===== config.mk =====
export PLATFORM = asap7
export DESIGN_NAME = sha1_msg_sequencer
export DESIGN_NICKNAME = d
export VERILOG_FILES = /design/src/rtl/sha1_pkg.sv /design/src/rtl/sha1_pad_block.sv /design/src/rtl/sha1_msg_sequencer.sv
export SDC_FILE = /design/constraint.sdc
export NUM_CORES = 2
export LEC_CHECK = 0
export BUFFER_PORTS_ARGS = -buffer_cell BUFx2_ASAP7_75t_R
export CAP_MARGIN = 10
export CORE_MARGIN = 2
export CORE_UTILIZATION = 41
export CORNER = TC
export DETAILED_ROUTE_END_ITERATION = 10
export SETUP_SLACK_MARGIN = 30.0
export SLEW_MARGIN = 0
export SYNTH_ARGS = -nofsm -noshare
export SYNTH_HDL_FRONTEND = slang
export SYNTH_SLANG_ARGS = --single-unit

===== constraint.sdc =====
# times in ps, capacitances in fF
create_clock -name clk -period 2790 [get_ports clk]
set_input_delay 139.5 -clock clk [delete_from_list [all_inputs] [get_ports clk]]
set_output_delay 139.5 -clock clk [all_outputs]
set_load 2 [all_outputs]

===== src/rtl/sha1_pkg.sv =====
// Shared types and constants for the SHA-1 message sequencer and its padding logic.
package sha1_pkg;

  localparam int BLOCK_WORDS = 16;
  localparam int WORD_W      = 32;
  localparam int BLOCK_W     = BLOCK_WORDS * WORD_W;
  localparam int DIGEST_W    = 160;

  localparam logic [WORD_W-1:0]   PAD_MARKER = 32'h80000000;
  localparam logic [DIGEST_W-1:0] SHA1_IV    = {32'h67452301, 32'hEFCDAB89, 32'h98BADCFE,
                                                32'h10325476, 32'hC3D2E1F0};

  typedef enum logic [2:0] {IDLE, FILL, RUN, PAD, LEN_BLK, ERR} state_e;

  typedef enum logic [1:0] {PM_FINAL, PM_OVERFLOW, PM_LEN_ONLY} pad_mode_e;

  // Keep the first n message bytes of the last word and place 0x80 right after them;
  // n == 0 stands for a full word, so the marker occupies a fresh word.
  function automatic logic [WORD_W-1:0] mark_word(input logic [WORD_W-1:0] w,
                                                  input logic [1:0] n);
    logic [WORD_W-1:0] r;
    case (n)
      2'd1:    r = {w[31:24], 8'h80, 16'h0000};
      2'd2:    r = {w[31:16], 8'h80, 8'h00};
      2'd3:    r = {w[31:8], 8'h80};
      default: r = PAD_MARKER;
    endcase
    return r;
  endfunction

endpackage


===== src/rtl/sha1_pad_block.sv =====
// Combinational construction of a padded SHA-1 block: final block with length,
// overflow block (marker only), or a length-only trailer block.
module sha1_pad_block
  import sha1_pkg::*;
(
  input  logic [BLOCK_W-1:0] blk_in,
  input  logic [4:0]         p,
  input  logic [1:0]         n,
  input  logic [63:0]        length,
  input  pad_mode_e          mode,
  output logic [BLOCK_W-1:0] blk_out
);

  logic [WORD_W-1:0] word_in;
  logic [WORD_W-1:0] word_out;

  always_comb begin
    blk_out  = '0;
    word_in  = '0;
    word_out = '0;
    for (int i = 0; i < BLOCK_WORDS; i++) begin
      word_in  = blk_in[BLOCK_W - WORD_W*(i+1) +: WORD_W];
      word_out = '0;
      if (mode == PM_LEN_ONLY) begin
        // A message ending exactly on a block boundary still owes its marker.
        if (i == 0 && p == 5'd16) word_out = PAD_MARKER;
      end else if (5'(i) < p) begin
        word_out = word_in;
      end else if (5'(i) == p) begin
        word_out = mark_word(word_in, n);
      end
      if (mode != PM_OVERFLOW) begin
        if (i == 14) word_out = length[63:32];
        if (i == 15) word_out = length[31:0];
      end
      blk_out[BLOCK_W - WORD_W*(i+1) +: WORD_W] = word_out;
    end
  end

endmodule


===== src/rtl/sha1_msg_sequencer.sv =====
// Streams a byte message into a single-block SHA-1 core: block assembly, padding,
// chaining, timeout supervision and final digest capture.
module sha1_msg_sequencer
  import sha1_pkg::*;
#(
  parameter int CORE_TIMEOUT = 1023,
  parameter int LEN_W        = 64
) (
  input  logic                clk,
  input  logic                reset,
  input  logic                abort,
  input  logic                in_valid,
  output logic                in_ready,
  input  logic [WORD_W-1:0]   in_data,
  input  logic                in_last,
  input  logic [1:0]          in_bytes,
  output logic                core_start,
  output logic                core_first,
  output logic [BLOCK_W-1:0]  core_block,
  input  logic                core_done,
  input  logic [DIGEST_W-1:0] core_digest,
  output logic [DIGEST_W-1:0] digest,
  output logic                digest_valid,
  output logic                busy,
  output logic                error
);

  localparam int TW = $clog2(CORE_TIMEOUT + 1);
  localparam logic [TW-1:0] TO_LAST = TW'(CORE_TIMEOUT - 1);

  state_e           state;
  logic [3:0]       wcnt;
  logic [LEN_W-1:0] len_q;
  logic [4:0]       p_q;
  logic [1:0]       n_q;
  logic             first_blk;
  logic             final_blk;
  logic             need_len;
  logic [TW-1:0]    tcnt;

  logic             accept;
  logic [5:0]       add_bits;
  logic [LEN_W-1:0] len_next;
  logic [8:0]       slot_lsb;
  logic [63:0]      len64;
  pad_mode_e        pad_mode;
  logic [BLOCK_W-1:0] pad_out;

  assign in_ready = (state == IDLE) || (state == FILL);
  assign busy     = (state != IDLE);
  assign accept   = in_valid && in_ready;
  assign add_bits = (in_last && in_bytes != 2'd0) ? {1'b0, in_bytes, 3'b000} : 6'd32;
  assign len_next = ((state == IDLE) ? '0 : len_q) + LEN_W'(add_bits);
  assign slot_lsb = {~wcnt, 5'b00000};
  assign len64    = 64'(len_q);
  assign pad_mode = (state == LEN_BLK) ? PM_LEN_ONLY :
                    (p_q <= 5'd13)     ? PM_FINAL : PM_OVERFLOW;

  sha1_pad_block u_pad (
    .blk_in  (core_block),
    .p       (p_q),
    .n       (n_q),
    .length  (len64),
    .mode    (pad_mode),
    .blk_out (pad_out)
  );

  always_ff @(posedge clk or posedge reset) begin
    if (reset) begin
      state        <= IDLE;
      wcnt         <= '0;
      len_q        <= '0;
      p_q          <= '0;
      n_q          <= '0;
      first_blk    <= 1'b0;
      final_blk    <= 1'b0;
      need_len     <= 1'b0;
      tcnt         <= '0;
      core_start   <= 1'b0;
      core_first   <= 1'b0;
      core_block   <= '0;
      digest       <= '0;
      digest_valid <= 1'b0;
      error        <= 1'b0;
    end else if (abort) begin
      state        <= IDLE;
      wcnt         <= '0;
      len_q        <= '0;
      p_q          <= '0;
      n_q          <= '0;
      first_blk    <= 1'b0;
      final_blk    <= 1'b0;
      need_len     <= 1'b0;
      tcnt         <= '0;
      core_start   <= 1'b0;
      core_first   <= 1'b0;
      core_block   <= '0;
      digest       <= '0;
      digest_valid <= 1'b0;
      error        <= 1'b0;
    end else begin
      core_start   <= 1'b0;
      digest_valid <= 1'b0;
      case (state)
        IDLE, FILL: begin
          if (accept) begin
            core_block[slot_lsb +: WORD_W] <= in_data;
            wcnt  <= wcnt + 4'd1;
            len_q <= len_next;
            if (state == IDLE) first_blk <= 1'b1;
            if (in_last) begin
              // Full last word pushes the marker into the following slot.
              p_q   <= {1'b0, wcnt} + {4'b0000, (in_bytes == 2'd0)};
              n_q   <= in_bytes;
              wcnt  <= '0;
              state <= PAD;
            end else if (wcnt == 4'd15) begin
              core_start <= 1'b1;
              core_first <= (state == IDLE) ? 1'b1 : first_blk;
              final_blk  <= 1'b0;
              need_len   <= 1'b0;
              tcnt       <= '0;
              state      <= RUN;
            end else begin
              state <= FILL;
            end
          end
        end
        PAD: begin
          core_block <= pad_out;
          core_start <= 1'b1;
          core_first <= first_blk;
          tcnt       <= '0;
          final_blk  <= (p_q <= 5'd13);
          need_len   <= (p_q > 5'd13);
          state      <= RUN;
        end
        RUN: begin
          if (core_done) begin
            if (final_blk) begin
              digest       <= core_digest;
              digest_valid <= 1'b1;
              final_blk    <= 1'b0;
              state        <= IDLE;
            end else begin
              first_blk <= 1'b0;
              state     <= need_len ? LEN_BLK : FILL;
            end
          end else if (tcnt == TO_LAST) begin
            error <= 1'b1;
            state <= ERR;
          end else begin
            tcnt <= tcnt + TW'(1);
          end
        end
        LEN_BLK: begin
          core_block <= pad_out;
          core_start <= 1'b1;
          core_first <= first_blk;
          tcnt       <= '0;
          final_blk  <= 1'b1;
          need_len   <= 1'b0;
          state      <= RUN;
        end
        ERR: begin
          state <= ERR;
        end
        default: state <= IDLE;
      endcase
    end
  end

endmodule

### Word-level counts from Yosys, hierarchy flattened

Index checks and enable logic that the tools add are counted.

* multiplexer cells: 127
* order comparisons: 18
* $add $sub $neg: 5
* bitwise logic cells: 1
* multipliers: 0
* shift-type cells: 2
* reductions and logical operators: 96
* equal/unequal tests: 101
* divide/modulo/power cells: 0

Operators by type and width (count)
* $mux W32: 51
* $mux W512: 2
* $pmux W512 S2: 1
* $mux W160: 4
* $bwmux W512: 1
* $shift A32 B11 Y512 const A: 1
* $shiftx A32 B11 Y512: 1
* $mux W64: 4
* $ne A5 B5 Y1 const B: 33
* $reduce_and A6 Y1: 17
* $pmux W32 S3: 1
* $reduce_and A5 Y1: 17
* $reduce_and A4 Y1: 19
* $add A64 B6 Y64: 1
* $mux W10: 6
* $reduce_and A3 Y1: 19
* $ne A4 B4 Y1 const B: 12
* $ne A5 B4 Y1 const B: 9
* $eq A4 B5 Y1 const A: 8
* $lt A4 B5 Y1 const A: 8
* $ne A6 B4 Y1 const B: 6
* $pmux W10 S3: 1
* $mux W1: 28
* $ne A3 B3 Y1 const B: 7
* other kinds (45): 93

* bits in latches: 0
* input port bits: 200
* memories kept: 0
* output and inout port bits: 678
* register bits after elaboration: 767
* RAM bits: 0
* bits in read-only memories: 0
* logic and storage cells: 428

### Depth between registers and ports, before layout

* word-level depth: 8
* depth in mapped cells: 15
* mapped depth without buffers: 10

### Hierarchy

A second synthesis with hierarchy kept.

* cells, all modules: 4483
* area total of the unflattened synthesis: 629.535 um2

By module, submodules not included
* sha1_msg_sequencer: area each 556.067 um2, cells an instance 3696, sequential area each 289.617 um2, times used 1
* sha1_pad_block: area each 73.469 um2, cells an instance 787, sequential area each 0.000 um2, times used 1

### Worst setup path before layout

No wires, ideal clock.

* path type: reg-to-reg
* start point: register state[2]
* end point: register len_q[53], in the netlist len64[53]
* data arrival time: 493.2 ps
* path buffers: 6
* slack: 2288.3 ps
* required time: 2781.5 ps
* cell stages (with the launch flop): 16
* library setup time: 8.5 ps
* path through: DFFASRHQNx1 BUFx6f AND3x2 BUFx6f BUFx2 BUFx2 BUFx2 BUFx2 NOR2x1 FAx1 MAJx2 OR3x1 NOR3x1 AND2x2 OA211x2 AO21x1

* longest elaborated chain between the ends: 6

Ends and longest elaborated chain
* from (decl): RTL line sha1_msg_sequencer.sv:31 `state_e state;`
* from (signal assigned): RTL line sha1_msg_sequencer.sv:147 `state <= need_len ? LEN_BLK : FILL;`
* $logic_not A3 Y1: RTL line sha1_msg_sequencer.sv:49, sha1_msg_sequencer.sv:53, sha1_msg_sequencer.sv:104
* $mux W64: RTL line sha1_msg_sequencer.sv:53 `assign len_next = ((state == IDLE) ? '0 : len_q) + LEN_W'(add_bits);`
* $add A64 B6 Y64: RTL line sha1_msg_sequencer.sv:53
* $mux W64: RTL line sha1_msg_sequencer.sv:106 `if (accept) begin`
* $mux W64: RTL line sha1_msg_sequencer.sv:104 `case (state)`
* $mux W64: RTL line sha1_msg_sequencer.sv:85 `end else if (abort) begin`
* to (signal assigned): RTL line sha1_msg_sequencer.sv:109 `len_q <= len_next;`
* to (decl): RTL line sha1_msg_sequencer.sv:33 `logic [LEN_W-1:0] len_q;`

Several ways; a longest one is shown, not always the timed one. The select of a mux whose other input is x is not followed.
A chain may end at the register's enable or synchronous reset.

### Worst setup path after layout

* start point: register state[2]
* end point: register core_block[159]

* longest elaborated chain between the ends: 6

Ends and longest elaborated chain
* $eq A3 B3 Y1: RTL line sha1_msg_sequencer.sv:56, sha1_msg_sequencer.sv:104
* $mux W2: RTL line sha1_msg_sequencer.sv:56 `assign pad_mode = (state == LEN_BLK) ? PM_LEN_ONLY :`
* $eq A2 B2 Y1: RTL line sha1_pad_block.sv:24 `if (mode == PM_LEN_ONLY) begin`
* $mux W32: RTL line sha1_pad_block.sv:24
* $pmux W512 S2: RTL line sha1_msg_sequencer.sv:104
* $mux W512: RTL line sha1_msg_sequencer.sv:85
* to (signal, indexed assignment): RTL line sha1_msg_sequencer.sv:107 `core_block[slot_lsb +: WORD_W] <= in_data;`
* to (signal assigned): RTL line sha1_msg_sequencer.sv:130 `core_block <= pad_out;`
* to (signal assigned): RTL line sha1_msg_sequencer.sv:157 `core_block <= pad_out;`
* to (decl): RTL line sha1_msg_sequencer.sv:19 `output logic [BLOCK_W-1:0] core_block,`

Several ways; a longest one is shown, not always the timed one.

==> results by stage <==
CTS:
- Once the clock tree was built, the resizer swapped 0 gates to a different size.
- For this design, the CTS-stage hold fixing added 0 buffers.
- CTS built an H-tree with a depth of 2.
- TritonCTS built the clock tree.
- The number of buffers created by CTS is 44.
- No sink is reached through more buffers than the 3 on the longest clock path.
- After clock tree synthesis, the clock-pin slew on the worst setup and hold paths is 19 ps.
- The clock latency on the worst-skew pair is 111 ps.
- The master cell of the clock root buffer is BUFx8.
- Post-CTS timing repair inserted 0 buffers for setup.
- Clock tree synthesis found a total of 764 sinks.

STA:
- The total count of max-transition violations in the final report is 0.
- In the final timing run, aggregate negative setup slack is 0 ps.
- The number of hold violations in the final report was 0.
- Setup violations remaining at the end of the flow were counted as 0.
- Of the available clock period, the critical path in the final layout requires 24.16%.
- The slew at the pin with the worst max-slew slack is 315.6 ps.
- Headroom to the max-slew limit came out at 1.387%.
- Setup repair after global routing left no endpoint under its margin.
- The worst path in the final design needs a cycle of 674.0 ps, including I/O delays and setup.
- Based on the critical path, the design can be clocked at up to 1484 MHz.
- The worst setup skew after layout is 16.30 ps.

Setup path:
- The worst register-to-register path ends at core_block[159].
- The critical path launch point is state[2].
- In this run the critical register-to-register path is launched from state[2].
- STA classifies the critical path startpoint as a flip-flop.
- Setup slack on the worst reg-to-reg path comes out at 2116 ps.
- The critical path ends at core_block[159].
- STA classifies the critical path endpoint as a flip-flop.
- The type of the setup path with the least slack is reg -> reg.
- The data required time at the worst endpoint is 2872 ps.
- The maximum net fanout on the critical path is 20.
- STA puts the critical path data arrival time at 756 ps.
- The number of cells on the worst reg-to-reg path is 8.

Floorplan:
- Once the floorplan was initialized, standard cells occupied 41.47% of the core.
- The die is 40.22 um tall.
- The die outline width is 40.22 um.
- The area of the die is 1618 um2.
- The number of placement rows is 133.
- The total core area is 1297 um2.
- 878 I/O pins were placed.

Power and ir drop:
- The power share of the combinational group is 22.5%.
- The worst voltage drop across the vdd grid is 460.1 uV.
- The internal power of the cells totals 0.3812 mW.
- The sequential cell fraction of total power is 37.4%.
- The total power divided by cell area is 940.4 nW/um2.
- The leakage power figure is 446.3 nW.
- The clock network burns 40.0% of the power.
- Summed over all nets, the switching power comes to 0.2262 mW.
- In this run switching power makes up 37.22% of total power.

Place:
- At the end of routability-driven placement, the weighted congestion stood at 0.5978.
- The total cell area at the placement stage is 627.7 um2.
- The half-perimeter wire length after placement is 15320 um.
- The number of buffers inserted by port buffering is 877.

Synth:
- The cell area that synthesis handed to floorplanning was 538.0 um2.
- Sequential cells were found to cover 53.83% of the synthesized design area.
- After synthesis, the share of flip-flops with an asynchronous set or reset is 100.0%.
- A synthesized cell averages 0.1469 um2.
- The instance count of the mapped netlist is 3662.
- The predominant post-synthesis flop cell is DFFASRHQNx1.
- After synthesis the netlist holds a flip-flop and latch count of 764.
- The number of distinct library cells after synthesis is 46.
- The count of warnings emitted by yosys is 1.

Global routing:
- The global-route congestion overflow total is 0.
- In the global route stage, overall resource usage came out at 14.52%.
- Entering global routing, the biggest net connects 134 pins.
- The number of global-route vias before repair is 36.06k.
- The first global-routing pass estimated 27720 um of wire.

Routing:
- For this block, the via count after detailed routing is 45.05k.
- Once detail routing completed, the nets flagged for antenna violations numbered 0.
- The wire length per cell after detailed routing is 3.767 um.
- The first-pass detailed-route iteration total is 4.
- The violation count after the first detailed-routing iteration is 1509.
- In the routed layout, each cell is associated on average with a via count of 8.227.
- The routed design has 20630 um of wire.
- The number of remaining DRC errors is 0.

Layout:
- 0 antenna diodes ended up in the layout.
- In the final layout, the multi-input gates occupy 194.0 um2.
- Once layout is complete, the utilization of the core stands at 49.82%.
- The fill cell instance count of the final layout is 7029.
- In the final layout, flip-flops and latches occupy 289.6 um2.
- The top cell types in the final layout, fill and taps aside, are BUFx2, INVx1, DFFASRHQNx1, TIEHIx1, AO21x1.
- The layout-stage area growth over the synthesis result is 20.14%.
- In the final design database the tool counted 5310 nets.
- The library cell used most frequently in the layout, excluding fill and tap cells, is BUFx2.
- The finished cells cover 646.4 um2.
- In the final layout, the share of cells above drive strength 1 is 24.25%.

Run:
- The count of maximum capacitance violations is 0.

Outcome:
- The run finished with clean final reports.

Hold path:
- The tightest min-delay check is of the in -> async type.
## power by group through the flow
stage,sequential [mW],clock (mW),combinational (mW)
2_1_floorplan,0.232,0,0.0934
3_3_place_gp,0.233,0,0.136
3_5_place_dp,0.233,0,0.136
4_1_cts,0.228,0.244,0.136
5_1_grt,0.228,0.254,0.143
6_report,0.228,0.243,0.137
## worst max-delay path, stage by stage, from the launching register on
cell	delay (ps)
DFFASRHQNx1	129
NAND2x2	38
INVx2	54
AO221x1	81
AO221x1	120
AO31x2	101
AO21x1	51
AO221x1	32
OA21x2	22
## layout make-up
type	instances	area share, %
Tap cell	333	1.502
Inverter	793	5.375
Timing Repair Buffer	901	10.32
Sequential cell	764	44.81
Clock inverter	23	0.4647
Tie cell	764	5.170
Clock buffer	57	2.355
Multi-Input combinational cell	1841	30.01
## layer usage
| metal | share of wire, % | wire length (um) | track usage (%) |
|---|---|---|---|
| M2 | 32 | 6573 | 31.36 |
| M3 | 47 | 9765 | 29.16 |
| M4 | 17 | 3492 | 7.750 |
| M5 | 3.7 | 771 | 3.008 |
| M6 | 0.13 | 26 | 0.09796 |
| M7 | 0 | 0 | 0 |
## stage by stage
step / instances / worst slack, ps / total power [mW] / hold WS (ps)
floorplan: 4425 / 507.7 / 0.3257 / 55.14
global placement: 5395 / 2135 / 0.3683 / 57.28
detailed placement: 5395 / 2127 / 0.3687 / 57.55
CTS: 5475 / 2131 / 0.6083 / 39.36
global route: 5476 / 2103 / 0.6256 / 38.73
finish: 5476 / 2116 / 0.6079 / 48.26
## Yosys cell counts (3+ instances only)
cell type      n  area share, %
NOR2x1        58           0.94
OA21x2       115            2.2
AO222x2       13           0.42
BUFx2        240            3.3
OR5x1         18           0.39
OAI21x1       27           0.59
AO32x1        98            2.1
AO22x1       232            5.7
XOR2x2         3          0.089
AO21x1       358            5.8
AO221x1       70            1.9
OAI22x1       12           0.33
OA222x2        3          0.098
OR4x1         44           0.83
NAND2x1       68            1.1
AND2x2        52           0.85
BUFx3         20           0.33
INVx1        792            6.4
OR3x1         88            1.4
DFFASRHQNx1  764             54
AND4x1       134            2.5
OR2x2         40           0.65
AOI21x1      144            3.1
OA211x2       23           0.50
AND5x1         7           0.15
AO22x2         6           0.16
AOI22x1        9           0.24
NOR3x1         6           0.18
AND3x1       195            3.2
## state kept, by name, indices dropped and copies added (netlist names)
signal and flops:
digest_valid 1, tcnt 10, digest 160, wcnt 4
core_start 1, error 1, n_q 2, first_blk 1
len64 61, need_len 1, core_block 512, p_q 5
final_blk 1, core_first 1, state 3
## how the worst min path moves through the flow
stage                           from             end  depth (start not counted)
floorplan              core_block[9]   core_block[9]                          1
global placement       core_block[8]   core_block[8]                          1
detailed placement    core_block[10]  core_block[10]                          1
CTS                   core_digest[7]       digest[7]                          2
global route        core_digest[129]     digest[129]                          2
finish                         reset     digest[124]                          2
## kinds of logic after synthesis
family	count (synthesis)	synth area share (%)
buffers and inverters	1056	10.10
adders and majority gates	2	0.06233
other	1	0.008130
DFF	764	53.83
and+or+nand+nor	716	12.40
AOI/OAI and AO/OA	1117	23.41
xor gates and xnor gates	6	0.1843
No activity file was read; power rests on OpenSTA's default activity.
